`src/rtl/alu_retire_stage.sv`:
```
// Retire stage behind the 16-bit ALU: 2-entry skid buffer, flag register, branch resolution.
// Optional ALU_STALL_CNT_EN adds a saturating upstream stall counter on port stall_cnt.
module alu_retire_stage #(
    parameter int DW    = 16,
    parameter int RW    = 4,
    parameter int DEPTH = 2
) (
    input  logic          clk,
    input  logic          rst,
    input  logic          flush,
    input  logic          in_valid,
    output logic          in_ready,
    input  logic [DW-1:0] alu_out,
    input  logic [2:0]    alu_flags,
    input  logic          set_flags,
    input  logic          wr_en,
    input  logic [RW-1:0] dst,
    input  logic          is_branch,
    input  logic [2:0]    cond,
    input  logic [DW-1:0] target,
    output logic          out_valid,
    input  logic          out_ready,
    output logic          wb_en,
    output logic [RW-1:0] wb_dst,
    output logic [DW-1:0] wb_data,
    output logic          br_taken,
    output logic [DW-1:0] br_target,
    output logic [2:0]    flags_q,
    output logic [1:0]    dbg_state_o
`ifdef ALU_STALL_CNT_EN
    ,
    output logic [15:0]   stall_cnt
`endif
);

    // Handshakes: a beat transfers on a rising edge where valid & ready are both high;
    // valid never waits on ready, and in_ready is decoded from occupancy alone.
    typedef enum logic [1:0] {
        EMPTY = 2'd0,
        ONE   = 2'd1,
        FULL  = 2'd2
    } state_t;

    typedef struct packed {
        logic [DW-1:0] data;
        logic [2:0]    flags;
        logic          set_flags;
        logic          wr_en;
        logic [RW-1:0] dst;
        logic          is_branch;
        logic [2:0]    cond;
        logic [DW-1:0] target;
    } entry_t;

    state_t state_q;
    entry_t mem_q [DEPTH];
    logic   rd_ptr_q;
    logic   wr_ptr_q;
    entry_t head;
    entry_t in_entry;
    logic   accept;
    logic   retire;

    assign in_ready  = (state_q != FULL);
    assign out_valid = (state_q != EMPTY);
    assign accept    = in_valid & in_ready;
    assign retire    = out_valid & out_ready;
    assign head      = mem_q[rd_ptr_q];

    assign in_entry = '{data: alu_out, flags: alu_flags, set_flags: set_flags, wr_en: wr_en,
                        dst: dst, is_branch: is_branch, cond: cond, target: target};

    // Branch sees flags_q before any update from this same head retiring.
    assign wb_en       = out_valid & head.wr_en;
    assign wb_dst      = head.dst;
    assign wb_data     = head.data;
    assign br_taken    = out_valid & head.is_branch & (|(head.cond & flags_q));
    assign br_target   = head.target;
    assign dbg_state_o = state_q;

    always_ff @(posedge clk) begin
        if (rst) begin
            state_q  <= EMPTY;
            rd_ptr_q <= 1'b0;
            wr_ptr_q <= 1'b0;
            flags_q  <= 3'b010;
            for (int i = 0; i < DEPTH; i++) begin
                mem_q[i] <= '0;
            end
        end else begin
            if (retire && head.set_flags) begin
                flags_q <= head.flags;
            end
            // A same-cycle retire still completes; everything else is discarded.
            if (flush) begin
                state_q  <= EMPTY;
                rd_ptr_q <= 1'b0;
                wr_ptr_q <= 1'b0;
            end else begin
                if (accept) begin
                    mem_q[wr_ptr_q] <= in_entry;
                    wr_ptr_q        <= ~wr_ptr_q;
                end
                if (retire) begin
                    rd_ptr_q <= ~rd_ptr_q;
                end
                case (state_q)
                    EMPTY: if (accept) state_q <= ONE;
                    ONE: begin
                        if (accept && !retire) state_q <= FULL;
                        else if (!accept && retire) state_q <= EMPTY;
                    end
                    FULL:    if (retire) state_q <= ONE;
                    default: state_q <= EMPTY;
                endcase
            end
        end
    end

`ifdef ALU_STALL_CNT_EN
    logic [15:0] stall_cnt_q;

    always_ff @(posedge clk) begin
        if (rst) begin
            stall_cnt_q <= 16'd0;
        end else if (in_valid && !in_ready && stall_cnt_q != 16'hFFFF) begin
            stall_cnt_q <= stall_cnt_q + 16'd1;
        end
    end

    assign stall_cnt = stall_cnt_q;
`endif

endmodule
```
`config.mk`:
```
export PLATFORM = ihp-sg13g2
export DESIGN_NAME = alu_retire_stage
export DESIGN_NICKNAME = d
export VERILOG_FILES = /design/src/rtl/alu_retire_stage.sv
export SDC_FILE = /design/constraint.sdc
export NUM_CORES = 1
export LEC_CHECK = 0
export BUFFER_PORTS_ARGS = -buffer_cell sg13g2_buf_2
export CAP_MARGIN = 20
export CORE_MARGIN = 17
export CORE_UTILIZATION = 57
export DETAILED_ROUTE_END_ITERATION = 12
export PLACE_DENSITY = 0.83
export SYNTH_ARGS = -nofsm -noshare
export SYNTH_HDL_FRONTEND = slang
export SYNTH_SLANG_ARGS = --single-unit
```
`constraint.sdc`:
```
create_clock -name clk -period 1.5 [get_ports clk]
set_clock_uncertainty 0.15 [all_clocks]
set_input_delay 0.075 -clock clk [delete_from_list [all_inputs] [get_ports clk]]
set_output_delay 0.075 -clock clk [all_outputs]
set_load 0.01 [all_outputs]
```
# Yosys cells after proc, flatten, opt, wreduce, memory -nomap -nowiden
# Memories as Yosys holds them, arrays and structs flattened. A register that Yosys moved wholly into a read port is not among the register bits.
# Cells that the tools add are included.
# word_totals
wordCells	46
ram_bits	90
memories	1
reg_bits	7
# memory_table
name	words	word_bits	rd	rd_clocked_by_memory_dff	write_ports	line	source
mem_q	2	45	1	1	2	56	entry_t mem_q [DEPTH];
# op_classes
muxes	16
reduce_logical	11
bitwise_logic	8
n_eq_ne	6
# op_table
cell	n
$mux W45	1
$reduce_or A45 Y1	1
$mux W1	10
$mux W2	4
$ne A2 B2 Y1 const B	3
$pmux W2 S3	1
$and A1 B1 Y1	5
$and A3 B3 Y3	1
$logic_and A1 B1 Y1	3
$ne A3 B3 Y1 const B	1
$reduce_and A3 Y1	1
$reduce_or A3 Y1	1
$eq A2 B1 Y1 const B	1
$eq A2 B2 Y1 const B	1
$logic_not A1 Y1	2
$logic_not A2 Y1	1
$not A1 Y1	2
$reduce_bool A2 Y1	1
$reduce_or A2 Y1	1

# Longest topological paths before layout
# Gate-level depths: netlist of the first run.
# depth
depth_word	8
mapped_depth	6

# Worst setup path before layout of the first run
# OpenSTA, ideal clock, no wires.
# synth_path
path_kind	reg2reg
startpoint	register state_q[0], in the netlist dbg_state_o[0]
endpoint	memory mem_q[0][19] (netlist bit)
setup_ns	0.122
arrival_time_ns	0.874
t_required_ns	1.228
synth_period_minus_slack_ns	1.146
path_buffers	2
path_slack_ns	0.354
stages_incl_launch_ff	6
path_cell_list	dfrbpq_1 > nand2b_2 > nand4_1 > buf_4 > buf_16 > mux2_1
# synth_lines
element	line	source
from (decl)	55	state_t state_q;
from (signal assigned)	83	state_q <= EMPTY;
from (signal assigned)	96	state_q <= EMPTY;
from (signal assigned)	108	EMPTY: if (accept) state_q <= ONE;
to (decl)	56	

# Final worst setup path of the first run
# layout_path
startpoint	register state_q[1], in the netlist dbg_state_o[1]
endpoint	output port br_taken
# layout_between
elab_chain_cells	3
# layout_lines
element	line	source
$reduce_bool A2 Y1	65	assign out_valid = (state_q != EMPTY);
$and A1 B1 Y1 (2 in series)	77	assign br_taken = out_valid & head.is_branch & (|(head.cond & flags_q));
to (decl)	26	output logic br_taken,
# No other way between the ends.

==> results of run 1 <==
==> metrics by stage <==
stage	cell area [µm²]	hold slack, ns	util
after floorplan	9980	0.0357	-
after global placement	10300	0.124	0.650
after detailed placement	10300	0.127	0.650
after CTS	11600	0.131	0.732
after global routing	11600	0.120	0.734
final	11600	0.146	0.734
==> cell usage in the layout, fill, tap and decap left out, types with 5 or more instances in the layout <==
| cell type | instances |
|---|---|
| mux2_1 | 132 |
| buf_2 | 99 |
| tiehi | 98 |
| dfrbpq_1 | 97 |
| nor2b_1 | 90 |
| dlygate4sd3_1 | 50 |
| buf_1 | 32 |
| inv_1 | 21 |
| buf_8 | 16 |
| nor2_1 | 6 |
| a21oi_1 | 6 |
| nand2_1 | 5 |
| nand2b_1 | 5 |
==> sequential cells by signal, indices dropped and copies added, names as in the netlist, named ones only <==
| signal | flops |
|---|---|
| mem_q | 90 |
| flags_q | 3 |
| rd_ptr_q | 1 |
| wr_ptr_q | 1 |
| dbg_state_o | 2 |
==> layer usage <==
metal   vias up  routed length, µm  global-route usage
Metal5        -                  0                   0
Metal4        0                 52                   0
Metal3       10               6680               0.128
Metal2     1476               8960               0.223
Metal1     1889                  -                   -
==> cells by family (layout without fill, tap and decap cells) <==
group,Yosys count,count (layout)
mux,132,132
simple gates,121,121
flops,98,98
buf+inv,70,222
compound gates,12,12
other cells,1,98
xor+xnor,1,1
==> final cells by class <==
cell class	count	area (µm²)
clock inverter	14	76.2
timing repair buffer	184	1990
multi-input combinational	266	3630
sequential	98	4800
inverter	7	38.1
tie	98	711
fill	685	4230
clock buffer	17	392
==> critical path, cell delays in order, from the launching register on <==
cell and delay (ns):
dfrbpq_1 0.23, nor2_1 0.24, nor3_1 0.10, or3_1 0.17
buf_2 0.09
==> power breakdown <==
part / total, mW / switching (mW) / internal [mW]
combinational: 0.447 / 0.180 / 0.267
sequential: 3.66 / 0.0271 / 3.63
clock: 1.50 / 0.669 / 0.834
total: 5.61 / 0.876 / 4.73
==> worst paths after layout <==
check | end | cells after the start | startpoint
hold reg to reg | flip-flop | 2 | rd_ptr_q$_SDFFE_PP0P_
hold / removal | mem_q[0][38]$_SDFFCE_PN0P_ | 3 | alu_out[9]
setup / recovery | br_taken | 4 | dbg_state_o[1]$_SDFFE_PP0P_
setup reg to reg | mem_q[1][30]$_SDFFCE_PN0P_ | 5 | dbg_state_o[0]$_SDFFE_PP0P_
==> repair_timing <==
action | 4_1_cts | 5_1_grt
resized for setup | 1 | 7
setup buffers | 0 | 3
hold endpoints to repair | 95 | 0
pin swaps | 0 | 1
hold buffers | 51 | 0
endpoints found under the setup margin | 8 | 21
==> impl_metrics.xml, run 1 <==
<?xml version="1.0" encoding="UTF-8"?>
<metrics>
  <group name="outcome">
    <metric name="outcome" unit="">finished, violations left</metric>
    <metric name="violations" unit="">fanout limit</metric>
  </group>
  <group name="routing">
    <metric name="initialDrtViolationCount" unit="">149</metric>
    <metric name="drc_markers" unit="">0</metric>
    <metric name="route.detailed.wl_per_inst" unit="µm">22.9</metric>
    <metric name="postRouteWirelength" unit="µm">15700</metric>
    <metric name="drt_pass1_iterations" unit="">4</metric>
    <metric name="detailroute.via_count" unit="">3375</metric>
    <metric name="drtAntennaViolNets" unit="">0</metric>
    <metric name="avgViaCountPerCell" unit="">4.93</metric>
  </group>
  <group name="sta">
    <metric name="fin_tns_setup" unit="ns">0</metric>
    <metric name="setup_viol" unit="">0</metric>
    <metric name="fmaxAchievable" unit="GHz">0.715</metric>
    <metric name="fin_ws" unit="ns">0.101</metric>
    <metric name="max_slew.worst_pin.slew" unit="ns">0.253</metric>
    <metric name="final_worst_path_cycle_share" unit="">0.932</metric>
    <metric name="slew_headroom" unit="">0.899</metric>
    <metric name="report.final.slew_viol_count" unit="">0</metric>
    <metric name="pins_over_their_fanout_limit" unit="">1</metric>
    <metric name="post-route-min-period" unit="ns">1.40</metric>
    <metric name="rsz0062_at_grt" unit="">false</metric>
    <metric name="timing.final.hold_violations" unit="">0</metric>
  </group>
  <group name="layout">
    <metric name="synthesis_to_layout_area_growth" unit="%">25.5</metric>
    <metric name="drive_gt1_frac" unit="">0.178</metric>
    <metric name="fin_nets" unit="">722</metric>
    <metric name="antennaDiodeCount" unit="">0</metric>
    <metric name="instances_no_fill" unit="">684</metric>
  </group>
  <group name="yosys">
    <metric name="yosysMostFrequentCell" unit="">mux2_1</metric>
    <metric name="ys_dominant_reg_cell" unit="">dfrbpq_1</metric>
    <metric name="yosys_warnings" unit="">1</metric>
    <metric name="netlist_top_cells_count" unit="">mux2_1, dfrbpq_1, nor2b_1, buf_1, buf_16</metric>
    <metric name="synth-simple-area-share" unit="">0.118</metric>
    <metric name="yosysTopAreaCell" unit="">dfrbpq_1</metric>
    <metric name="ys_ff_latch" unit="">98</metric>
    <metric name="synth_cell_types" unit="">29</metric>
    <metric name="netlist.area_leader.share" unit="">0.518</metric>
    <metric name="synth_area" unit="mm²">0.00927</metric>
    <metric name="synth-compound-area-share" unit="">0.0131</metric>
    <metric name="synth_sequential_area_ratio" unit="">0.518</metric>
    <metric name="dominant_cells_by_area_after_synthesis" unit="">dfrbpq_1, mux2_1, nor2b_1, buf_16, buf_1</metric>
    <metric name="postSynthAreaPerCell" unit="µm²">21.3</metric>
    <metric name="synth_comb_area_leader" unit="">multiplexers</metric>
    <metric name="synth_xor_xnor_area_share" unit="">0.00157</metric>
    <metric name="post_synth_mux_area_share" unit="">0.258</metric>
    <metric name="postSynthCellCount" unit="">435</metric>
  </group>
  <group name="run">
    <metric name="drv.max_cap_violation_count" unit="">0</metric>
  </group>
  <group name="clocking">
    <metric name="cts_buffers" unit="">17</metric>
    <metric name="numClockSinks" unit="">98</metric>
    <metric name="cts_tree" unit="">built</metric>
    <metric name="clkLatencyLatePin" unit="ns">0.34</metric>
    <metric name="cts_buffer_depth" unit="">2</metric>
    <metric name="ctsHtreeMaxLevel" unit="">4</metric>
    <metric name="clk_transition_reported_paths" unit="ns">0.04</metric>
    <metric name="clockRootBuffer" unit="">buf_4</metric>
  </group>
  <group name="global_route">
    <metric name="grt_first_pass_wirelength" unit="µm">25200</metric>
    <metric name="gr-usage-all-layers" unit="">0.0850</metric>
    <metric name="maximum_number_of_pins_on_one_net_before_global_route_repair" unit="">17</metric>
    <metric name="overflow_left_after_global_routing" unit="">0</metric>
    <metric name="antenna_found_initial" unit="">0</metric>
    <metric name="via_count_of_the_first_global_routing_pass" unit="">3800</metric>
  </group>
  <group name="worst_setup_path">
    <metric name="path_max_fanout" unit="">6</metric>
    <metric name="required" unit="ns">1.27</metric>
    <metric name="worst_path_arrival_time" unit="ns">1.17</metric>
    <metric name="critical_path_class" unit="">flip-flop to output port</metric>
    <metric name="setup.reg_to_reg.worst_slack" unit="ns">0.13</metric>
    <metric name="cp-start-kind" unit="">flip-flop</metric>
    <metric name="cp-end-kind" unit="">output port</metric>
  </group>
  <group name="floorplan">
    <metric name="row_count" unit="">33</metric>
    <metric name="tapCellCount" unit="">0</metric>
    <metric name="die_w" unit="µm">162</metric>
    <metric name="die_area" unit="mm²">0.0261</metric>
    <metric name="floorplan.initialDensity" unit="">0.584</metric>
    <metric name="design.portCount" unit="">95</metric>
    <metric name="coreArea" unit="mm²">0.0159</metric>
    <metric name="die_y" unit="µm">162</metric>
  </group>
  <group name="power">
    <metric name="power_density" unit="mW/mm²">482</metric>
    <metric name="worst_vdd_drop" unit="µV">5150</metric>
    <metric name="leakagePower" unit="nW">345</metric>
    <metric name="total_power" unit="mW">5.61</metric>
  </group>
  <group name="place">
    <metric name="detailedPlacementHpwl" unit="µm">11900</metric>
    <metric name="numPlacedInstances" unit="">600</metric>
    <metric name="gp_congestion" unit="">0.515</metric>
    <metric name="dpl_worst_slack" unit="ns">0.0968</metric>
    <metric name="i_o_buffers" unit="">94</metric>
  </group>
  <group name="min_path">
    <metric name="hp-class" unit="">input pin to flip-flop</metric>
  </group>
</metrics>
(Power assumes the default switching activity.)
==> run 2: changes to the inputs <==
--- a/config.mk
+++ b/config.mk
@@ -5,12 +5,13 @@
 export SDC_FILE = /design/constraint.sdc
 export NUM_CORES = 1
 export LEC_CHECK = 0
+export ABC_AREA = 1
 export BUFFER_PORTS_ARGS = -buffer_cell sg13g2_buf_2
 export CAP_MARGIN = 20
 export CORE_MARGIN = 17
 export CORE_UTILIZATION = 57
 export DETAILED_ROUTE_END_ITERATION = 12
-export PLACE_DENSITY = 0.83
+export PLACE_DENSITY = 0.82
 export SYNTH_ARGS = -nofsm -noshare
 export SYNTH_HDL_FRONTEND = slang
 export SYNTH_SLANG_ARGS = --single-unit
==> run 2 against run 1 <==
Compared with the run above:
- the run still ends with fanout limit unresolved
- first-iteration DRC count down 17%
- critical endpoint is now wb_dst[0]
- cell area is 0.45% higher
- fmax decreased by 0.63%
- worst hold slack got worse by 0.0090 ns
- global-route usage up 0.71 points
- routed wire length up 9.8%
==> impl_metrics.xml, run 2 <==
<?xml version="1.0" encoding="UTF-8"?>
<metrics>
  <group name="outcome">
    <metric name="outcome" unit="">finished, violations left</metric>
    <metric name="violations" unit="">fanout limit</metric>
  </group>
  <group name="power">
    <metric name="power_density" unit="mW/mm²">476</metric>
    <metric name="leakagePower" unit="nW">345</metric>
    <metric name="worst_vdd_drop" unit="µV">7430</metric>
  </group>
  <group name="routing">
    <metric name="wirelength_metal2" unit="µm">9620</metric>
    <metric name="drc_markers" unit="">0</metric>
    <metric name="drtAntennaViolNets" unit="">0</metric>
    <metric name="initialDrtViolationCount" unit="">123</metric>
    <metric name="route.detailed.wl_per_inst" unit="µm">21.3</metric>
    <metric name="detailroute.via_count" unit="">4011</metric>
    <metric name="drt_pass1_iterations" unit="">4</metric>
    <metric name="wl_metal4" unit="µm">202</metric>
    <metric name="metal3RoutedLength" unit="µm">7400</metric>
    <metric name="avgViaCountPerCell" unit="">4.96</metric>
    <metric name="postRouteWirelength" unit="µm">17200</metric>
  </group>
  <group name="worst_setup_path">
    <metric name="crit_path_max_incr_delay" unit="ns">0.25</metric>
    <metric name="reg2regPathDepth" unit="">7</metric>
    <metric name="rr_endpoint" unit="">mem_q[1][7]$_SDFFCE_PN0P_</metric>
    <metric name="cp-start-kind" unit="">flip-flop</metric>
    <metric name="cpMaxStageDelayCell" unit="">dfrbpq_2</metric>
    <metric name="worst_path_most_repeated_cell" unit="">buf_2</metric>
    <metric name="critical_path_class" unit="">flip-flop to output port</metric>
    <metric name="worstReg2RegStart" unit="">dbg_state_o[0]$_SDFFE_PP0P_</metric>
    <metric name="list_of_cells_traversed_by_the_critical_path" unit="">buf_2, buf_1, mux2_1, buf_2</metric>
    <metric name="worst_path_arrival_time" unit="ns">1.18</metric>
    <metric name="path_max_fanout" unit="">8</metric>
    <metric name="timing_endpoint_of_the_critical_path" unit="">wb_dst[0]</metric>
    <metric name="cp-end-kind" unit="">output port</metric>
    <metric name="setup.reg_to_reg.worst_slack" unit="ns">0.13</metric>
    <metric name="required" unit="ns">1.27</metric>
  </group>
  <group name="yosys">
    <metric name="postSynthCellCount" unit="">551</metric>
    <metric name="netlist_top_cells_count" unit="">nand2_1, dfrbpq_1, nand3_1, buf_1</metric>
    <metric name="netlist.area_leader.share" unit="">0.513</metric>
    <metric name="synth_cell_types" unit="">22</metric>
    <metric name="synth_area" unit="mm²">0.00937</metric>
    <metric name="synth_sequential_area_ratio" unit="">0.513</metric>
    <metric name="yosys_warnings" unit="">1</metric>
    <metric name="yosysTopAreaCell" unit="">dfrbpq_1</metric>
    <metric name="dominant_cells_by_area_after_synthesis" unit="">dfrbpq_1, nand2_1, nand3_1, mux2_1, nand2_2</metric>
    <metric name="ys_ff_latch" unit="">98</metric>
    <metric name="yosysMostFrequentCell" unit="">nand2_1</metric>
    <metric name="postSynthAreaPerCell" unit="µm²">17.0</metric>
    <metric name="ys_dominant_reg_cell" unit="">dfrbpq_1</metric>
  </group>
  <group name="global_route">
    <metric name="grt_first_pass_wirelength" unit="µm">27600</metric>
    <metric name="maximum_number_of_pins_on_one_net_before_global_route_repair" unit="">17</metric>
    <metric name="gr-usage-all-layers" unit="">0.0921</metric>
    <metric name="overflow_left_after_global_routing" unit="">0</metric>
    <metric name="antenna_found_initial" unit="">0</metric>
    <metric name="via_count_of_the_first_global_routing_pass" unit="">4335</metric>
  </group>
  <group name="sta">
    <metric name="final_worst_path_cycle_share" unit="">0.938</metric>
    <metric name="post-route-min-period" unit="ns">1.41</metric>
    <metric name="report.final.slew_viol_count" unit="">0</metric>
    <metric name="slew_headroom" unit="">0.904</metric>
    <metric name="max_slew.worst_pin.slew" unit="ns">0.240</metric>
    <metric name="pins_over_their_fanout_limit" unit="">1</metric>
    <metric name="setup_viol" unit="">0</metric>
    <metric name="fmaxAchievable" unit="GHz">0.711</metric>
    <metric name="fin_tns_setup" unit="ns">0</metric>
    <metric name="rsz0062_at_grt" unit="">false</metric>
    <metric name="timing.final.hold_violations" unit="">0</metric>
  </group>
  <group name="floorplan">
    <metric name="die_y" unit="µm">162</metric>
    <metric name="die_w" unit="µm">162</metric>
    <metric name="tapCellCount" unit="">0</metric>
    <metric name="row_count" unit="">33</metric>
    <metric name="design.portCount" unit="">95</metric>
    <metric name="die_area" unit="mm²">0.0263</metric>
    <metric name="coreArea" unit="mm²">0.0159</metric>
    <metric name="floorplan.initialDensity" unit="">0.588</metric>
  </group>
  <group name="layout">
    <metric name="layout_commonest_cell" unit="">nand2_1</metric>
    <metric name="instances_no_fill" unit="">809</metric>
    <metric name="top_register_by_number_of_flip_flops" unit="">mem_q</metric>
    <metric name="layout.cells.most_common_list" unit="">nand2_1, buf_2, tiehi</metric>
    <metric name="fin_nets" unit="">847</metric>
    <metric name="drive_gt1_frac" unit="">0.213</metric>
    <metric name="antennaDiodeCount" unit="">0</metric>
    <metric name="synthesis_to_layout_area_growth" unit="%">24.8</metric>
    <metric name="largest_register_ffs" unit="">90</metric>
    <metric name="utilization" unit="">0.734</metric>
  </group>
  <group name="clocking">
    <metric name="cts_buffer_depth" unit="">2</metric>
    <metric name="ctsHtreeMaxLevel" unit="">4</metric>
    <metric name="clkLatencyLatePin" unit="ns">0.34</metric>
    <metric name="post-cts-setup-buffers" unit="">0</metric>
    <metric name="numClockSinks" unit="">98</metric>
    <metric name="clk_transition_reported_paths" unit="ns">0.04</metric>
    <metric name="cts_buffers" unit="">17</metric>
    <metric name="clockRootBuffer" unit="">buf_4</metric>
    <metric name="cts_tree" unit="">built</metric>
  </group>
  <group name="place">
    <metric name="gp_congestion" unit="">0.522</metric>
    <metric name="numPlacedInstances" unit="">728</metric>
    <metric name="i_o_buffers" unit="">94</metric>
    <metric name="detailedPlacementHpwl" unit="µm">13200</metric>
  </group>
  <group name="run">
    <metric name="drv.max_cap_violation_count" unit="">0</metric>
  </group>
  <group name="min_path">
    <metric name="hp-class" unit="">input pin to flip-flop</metric>
  </group>
</metrics>
[run 2: per-stage QoR]
stage / worst slack [ns] / total power, mW / hold slack (ns) / area, µm²
2_1_floorplan: 0.487 / 3.92 / -0.0191 / 10100
3_3_place_gp: 0.232 / 4.02 / 0.0535 / 10400
3_5_place_dp: 0.119 / 4.03 / 0.0588 / 10400
4_1_cts: 0.0437 / 5.59 / 0.114 / 11700
5_1_grt: 0.00350 / 5.73 / 0.110 / 11700
6_report: 0.0926 / 5.56 / 0.137 / 11700
[run 2: cell type report]
class | instances | area (µm²)
tie cells | 98 | 711
repair buffers | 200 | 2170
fillers | 699 | 4230
inverters | 13 | 111
clock buffers | 17 | 392
flip-flops and latches | 98 | 4800
clock inverters | 14 | 76.2
multi-input cells | 369 | 3430
[run 2: power breakdown]
group	total (mW)	switching, mW	internal [mW]
Clock	1.49	0.656	0.833
Sequential	3.66	0.0290	3.63
Combinational	0.413	0.202	0.211
Total	5.56	0.887	4.68
[run 2: routing by layer]
metal,global-route usage,up-vias,share of wire
Metal1,-,2226,-
Metal2,0.238,1743,0.56
Metal3,0.141,40,0.43
Metal5,0,-,0.00029
Metal4,0,2,0.012
[run 2: timing repair]
item | in CTS | in global routing
endpoints found under the setup margin | 18 | 10
endpoints found under the hold margin | 98 | 0
resized for setup | 2 | 1
gates cloned | 0 | 0
hold buffers | 51 | 0
[run 2: how the worst min path moves through the flow]
stage / from / to / slack [ns] / depth (start not counted)
5_1_grt: is_branch / mem_q[1][19]$_SDFFCE_PN0P_ / 0.11 / 4
2_1_floorplan: out_ready / dbg_state_o[1]$_SDFFE_PP0P_ / -0.02 / 1
3_3_place_gp: out_ready / dbg_state_o[1]$_SDFFE_PP0P_ / 0.05 / 2
4_1_cts: alu_out[2] / mem_q[1][31]$_SDFFCE_PN0P_ / 0.11 / 4
6_report: cond[1] / mem_q[1][17]$_SDFFCE_PN0P_ / 0.14 / 4
3_5_place_dp: out_ready / dbg_state_o[1]$_SDFFE_PP0P_ / 0.06 / 2
[run 2: cell families (layout without fill, tap and decap cells)]
| family | count (synthesis) | count (layout) | share of synthesized area |
|---|---|---|---|
| AND/OR/NAND/NOR | 322 | 322 | 0.285 |
| AO/OA/AOI/OAI | 11 | 11 | 0.0112 |
| other | 1 | 98 | 0.000775 |
| flip-flops | 98 | 98 | 0.513 |
| buffers and inverters | 83 | 244 | 0.121 |
| multiplexers | 36 | 36 | 0.0697 |
[run 2: critical path, delay by kind of cell, from the launching register on]
family | cells | cell delay, ns
flip-flops | 1 | 0.25
multiplexers | 1 | 0.19
buffers and inverters | 3 | 0.39
==> run 3: changes to the inputs <==
--- a/config.mk
+++ b/config.mk
@@ -8,10 +8,12 @@
 export ABC_AREA = 1
 export BUFFER_PORTS_ARGS = -buffer_cell sg13g2_buf_2
 export CAP_MARGIN = 20
+export CELL_PAD_IN_SITES_DETAIL_PLACEMENT = 2
+export CELL_PAD_IN_SITES_GLOBAL_PLACEMENT = 2
 export CORE_MARGIN = 17
-export CORE_UTILIZATION = 57
+export CORE_UTILIZATION = 34
 export DETAILED_ROUTE_END_ITERATION = 12
-export PLACE_DENSITY = 0.82
+export PLACE_DENSITY_LB_ADDON = 0.1
 export SYNTH_ARGS = -nofsm -noshare
 export SYNTH_HDL_FRONTEND = slang
 export SYNTH_SLANG_ARGS = --single-unit
==> constraint.sdc (replaced) <==
create_clock -name clk -period 1.1 [get_ports clk]
set_clock_uncertainty 0.15 [all_clocks]
set_input_delay 0.055 -clock clk [delete_from_list [all_inputs] [get_ports clk]]
set_output_delay 0.055 -clock clk [all_outputs]
set_load 0.01 [all_outputs]
==> run 3 against run 2 <==
Compared with the run above:
- the run ends with fanout limit, setup timing unresolved
- combinational power increased by 92%
- count of clock-buffer cells in the layout stayed put
- critical path depth rose by 4
- first-iteration DRC count up 9.8%
- register-to-register slack worse by 0.21 ns
- utilization decreased by 21 points
- non-clock buffer count up 42
- sequential power is 37% higher
- die area is 52% higher
- power is 65% higher
- critical endpoint is now br_taken
- largest cell class unchanged
==> impl_metrics.xml, run 3 (synthesized netlist as in run 2, its figures left out) <==
<?xml version="1.0" encoding="UTF-8"?>
<metrics>
  <group name="clocking">
    <metric name="cts_buffer_depth" unit="">2</metric>
    <metric name="clkLatencyLatePin" unit="ns">0.30</metric>
    <metric name="clk_transition_reported_paths" unit="ns">0.03</metric>
    <metric name="cts_tree" unit="">built</metric>
    <metric name="clockRootBuffer" unit="">buf_8</metric>
    <metric name="numClockSinks" unit="">98</metric>
    <metric name="ctsHtreeMaxLevel" unit="">4</metric>
    <metric name="cts_buffers" unit="">17</metric>
  </group>
  <group name="worst_setup_path">
    <metric name="worst_path_arrival_time" unit="ns">1.05</metric>
    <metric name="path_max_fanout" unit="">6</metric>
    <metric name="setup.reg_to_reg.worst_slack" unit="ns">-0.08</metric>
    <metric name="rr_endpoint" unit="">mem_q[1][4]$_SDFFCE_PN0P_</metric>
    <metric name="cp-end-kind" unit="">output port</metric>
    <metric name="cp-start-kind" unit="">flip-flop</metric>
    <metric name="worstReg2RegStart" unit="">dbg_state_o[0]$_SDFFE_PP0P_</metric>
    <metric name="reg2regPathDepth" unit="">8</metric>
    <metric name="critical_path_class" unit="">flip-flop to output port</metric>
    <metric name="required" unit="ns">0.89</metric>
  </group>
  <group name="routing">
    <metric name="drtAntennaViolNets" unit="">0</metric>
    <metric name="drt_pass1_iterations" unit="">4</metric>
    <metric name="drc_markers" unit="">0</metric>
    <metric name="avgViaCountPerCell" unit="">5.06</metric>
    <metric name="postRouteWirelength" unit="µm">23100</metric>
    <metric name="initialDrtViolationCount" unit="">135</metric>
    <metric name="route.detailed.wl_per_inst" unit="µm">27.1</metric>
    <metric name="detailroute.via_count" unit="">4307</metric>
  </group>
  <group name="min_path">
    <metric name="hp-class" unit="">input pin to flip-flop</metric>
    <metric name="worst_hold_path.num_cells" unit="">5</metric>
    <metric name="worstHoldEndpoint" unit="">mem_q[1][14]$_SDFFCE_PN0P_</metric>
    <metric name="holdCritStartpoint" unit="">rst</metric>
  </group>
  <group name="global_route">
    <metric name="antenna_found_initial" unit="">0</metric>
    <metric name="via_count_of_the_first_global_routing_pass" unit="">4936</metric>
    <metric name="maximum_number_of_pins_on_one_net_before_global_route_repair" unit="">17</metric>
    <metric name="grt_first_pass_wirelength" unit="µm">33300</metric>
    <metric name="overflow_left_after_global_routing" unit="">0</metric>
    <metric name="gr-usage-all-layers" unit="">0.0738</metric>
  </group>
  <group name="sta">
    <metric name="hold_ws" unit="ns">0.0570</metric>
    <metric name="pins_over_their_fanout_limit" unit="">1</metric>
    <metric name="timing.final.hold_violations" unit="">0</metric>
    <metric name="final_worst_path_cycle_share" unit="">1.14</metric>
    <metric name="fin_ws" unit="ns">-0.155</metric>
    <metric name="rsz0062_at_grt" unit="">true</metric>
    <metric name="post-route-min-period" unit="ns">1.26</metric>
    <metric name="fin_tns_setup" unit="ns">-6.43</metric>
    <metric name="report.final.slew_viol_count" unit="">0</metric>
    <metric name="fmaxAchievable" unit="GHz">0.797</metric>
    <metric name="slew_headroom" unit="">0.921</metric>
    <metric name="max_slew.worst_pin.slew" unit="ns">0.197</metric>
    <metric name="setup_viol" unit="">117</metric>
  </group>
  <group name="layout">
    <metric name="drive_gt1_frac" unit="">0.371</metric>
    <metric name="top_register_by_number_of_flip_flops" unit="">mem_q</metric>
    <metric name="final_cell_area" unit="mm²">0.0142</metric>
    <metric name="layout_commonest_cell" unit="">nand2_2</metric>
    <metric name="layout.cells.most_common_list" unit="">nand2_2, buf_2, tiehi</metric>
    <metric name="antennaDiodeCount" unit="">0</metric>
    <metric name="synthesis_to_layout_area_growth" unit="%">51.8</metric>
    <metric name="largest_register_ffs" unit="">90</metric>
    <metric name="fin_nets" unit="">889</metric>
  </group>
  <group name="outcome">
    <metric name="outcome" unit="">finished, violations left</metric>
    <metric name="violations" unit="">fanout limit, setup timing</metric>
  </group>
  <group name="floorplan">
    <metric name="design.portCount" unit="">95</metric>
    <metric name="coreArea" unit="mm²">0.0269</metric>
    <metric name="tapCellCount" unit="">0</metric>
    <metric name="die_area" unit="mm²">0.0400</metric>
    <metric name="row_count" unit="">43</metric>
    <metric name="die_y" unit="µm">200</metric>
    <metric name="floorplan.initialDensity" unit="">0.348</metric>
    <metric name="die_w" unit="µm">200</metric>
  </group>
  <group name="power">
    <metric name="leakagePower" unit="nW">915</metric>
    <metric name="worst_vdd_drop" unit="µV">7790</metric>
    <metric name="power_density" unit="mW/mm²">645</metric>
  </group>
  <group name="place">
    <metric name="detailedPlacementHpwl" unit="µm">15800</metric>
    <metric name="gp_congestion" unit="">0.498</metric>
    <metric name="place_area" unit="mm²">0.0109</metric>
    <metric name="dpl_worst_slack" unit="ns">-0.0504</metric>
    <metric name="i_o_buffers" unit="">94</metric>
  </group>
  <group name="run">
    <metric name="drv.max_cap_violation_count" unit="">0</metric>
  </group>
</metrics>
## run 3: changes by cell type in the layout (fill, tap and decap cells not counted), moves of 2 or more
| cell | delta |
|---|---|
| nand2_1 | -83 |
| nand2_2 | +83 |
| buf_16 | +49 |
| buf_1 | -10 |
| buf_2 | +3 |
| buf_8 | +3 |
| dfrbpq_1 | -2 |
| dfrbpq_2 | +2 |
| dlygate4sd3_1 | -2 |
| inv_1 | -2 |
| nor2_1 | -2 |
| nor2_2 | +2 |
## run 3: where the power goes
part           total (mW)  internal (mW)  switching, mW
Combinational       0.791          0.443          0.348
Clock                3.37           2.22           1.16
Sequential           5.00           4.96         0.0403
Total                9.17           7.62           1.54
## run 3: worst max-delay path by stage
stage	from	end	slack (ns)	cells after the start
6_report	flip-flop	br_taken	-0.16	8
5_1_grt	flip-flop	br_taken	-0.25	8
4_1_cts	flip-flop	br_taken	-0.15	7
3_5_place_dp	dbg_state_o[1]$_SDFFE_PP0P_	mem_q[1][31]$_SDFFCE_PN0P_	-0.05	6
3_3_place_gp	dbg_state_o[0]$_SDFFE_PP0P_	mem_q[1][31]$_SDFFCE_PN0P_	-0.02	7
2_1_floorplan	dbg_state_o[0]$_SDFFE_PP0P_	mem_q[0][4]$_SDFFCE_PN0P_	0.09	7
## run 3: final cells by class
class	count	area, µm²
Fill cell	1628	12700
Multi-Input combinational cell	369	3740
Clock buffer	17	749
Clock inverter	14	76.2
Timing Repair Buffer	242	4020
Inverter	13	118
Sequential cell	98	4810
Tie cell	98	711
## run 3: worst max-delay path, cell delays in order (launching register included)
cell and delay, ns:
dfrbpq_2 0.20, buf_8 0.09, buf_1 0.07, nor2b_1 0.08, nand2_1 0.08, nand2_1 0.05, nor2_1 0.04, nor2b_1 0.05
buf_2 0.09
## run 3: per-layer routing
layer / global-route usage / vias to the layer above / routed length [µm]
Metal5: 0 / - / 0
Metal4: 0 / 0 / 161
Metal3: 0.121 / 35 / 9590
Metal2: 0.180 / 1945 / 13300
Metal1: - / 2327 / -
## run 3: stage by stage
step | utilization | power, mW | std cells
2_1_floorplan | - | 5.34 | 648
3_3_place_gp | 0.406 | 5.56 | 749
3_5_place_dp | 0.406 | 5.57 | 749
4_1_cts | 0.479 | 9.09 | 837
5_1_grt | 0.528 | 9.47 | 851
6_report | 0.528 | 9.17 | 851
## run 3: what timing repair did
| action | 4_1_cts | 5_1_grt |
|---|---|---|
| setup buffers | 10 | 15 |
| endpoints found under the hold margin | 95 | 5 |
| hold buffers | 48 | 1 |
| pin swaps | 5 | 17 |
| setup endpoints to repair | 97 | 134 |
| resized for setup | 35 | 153 |
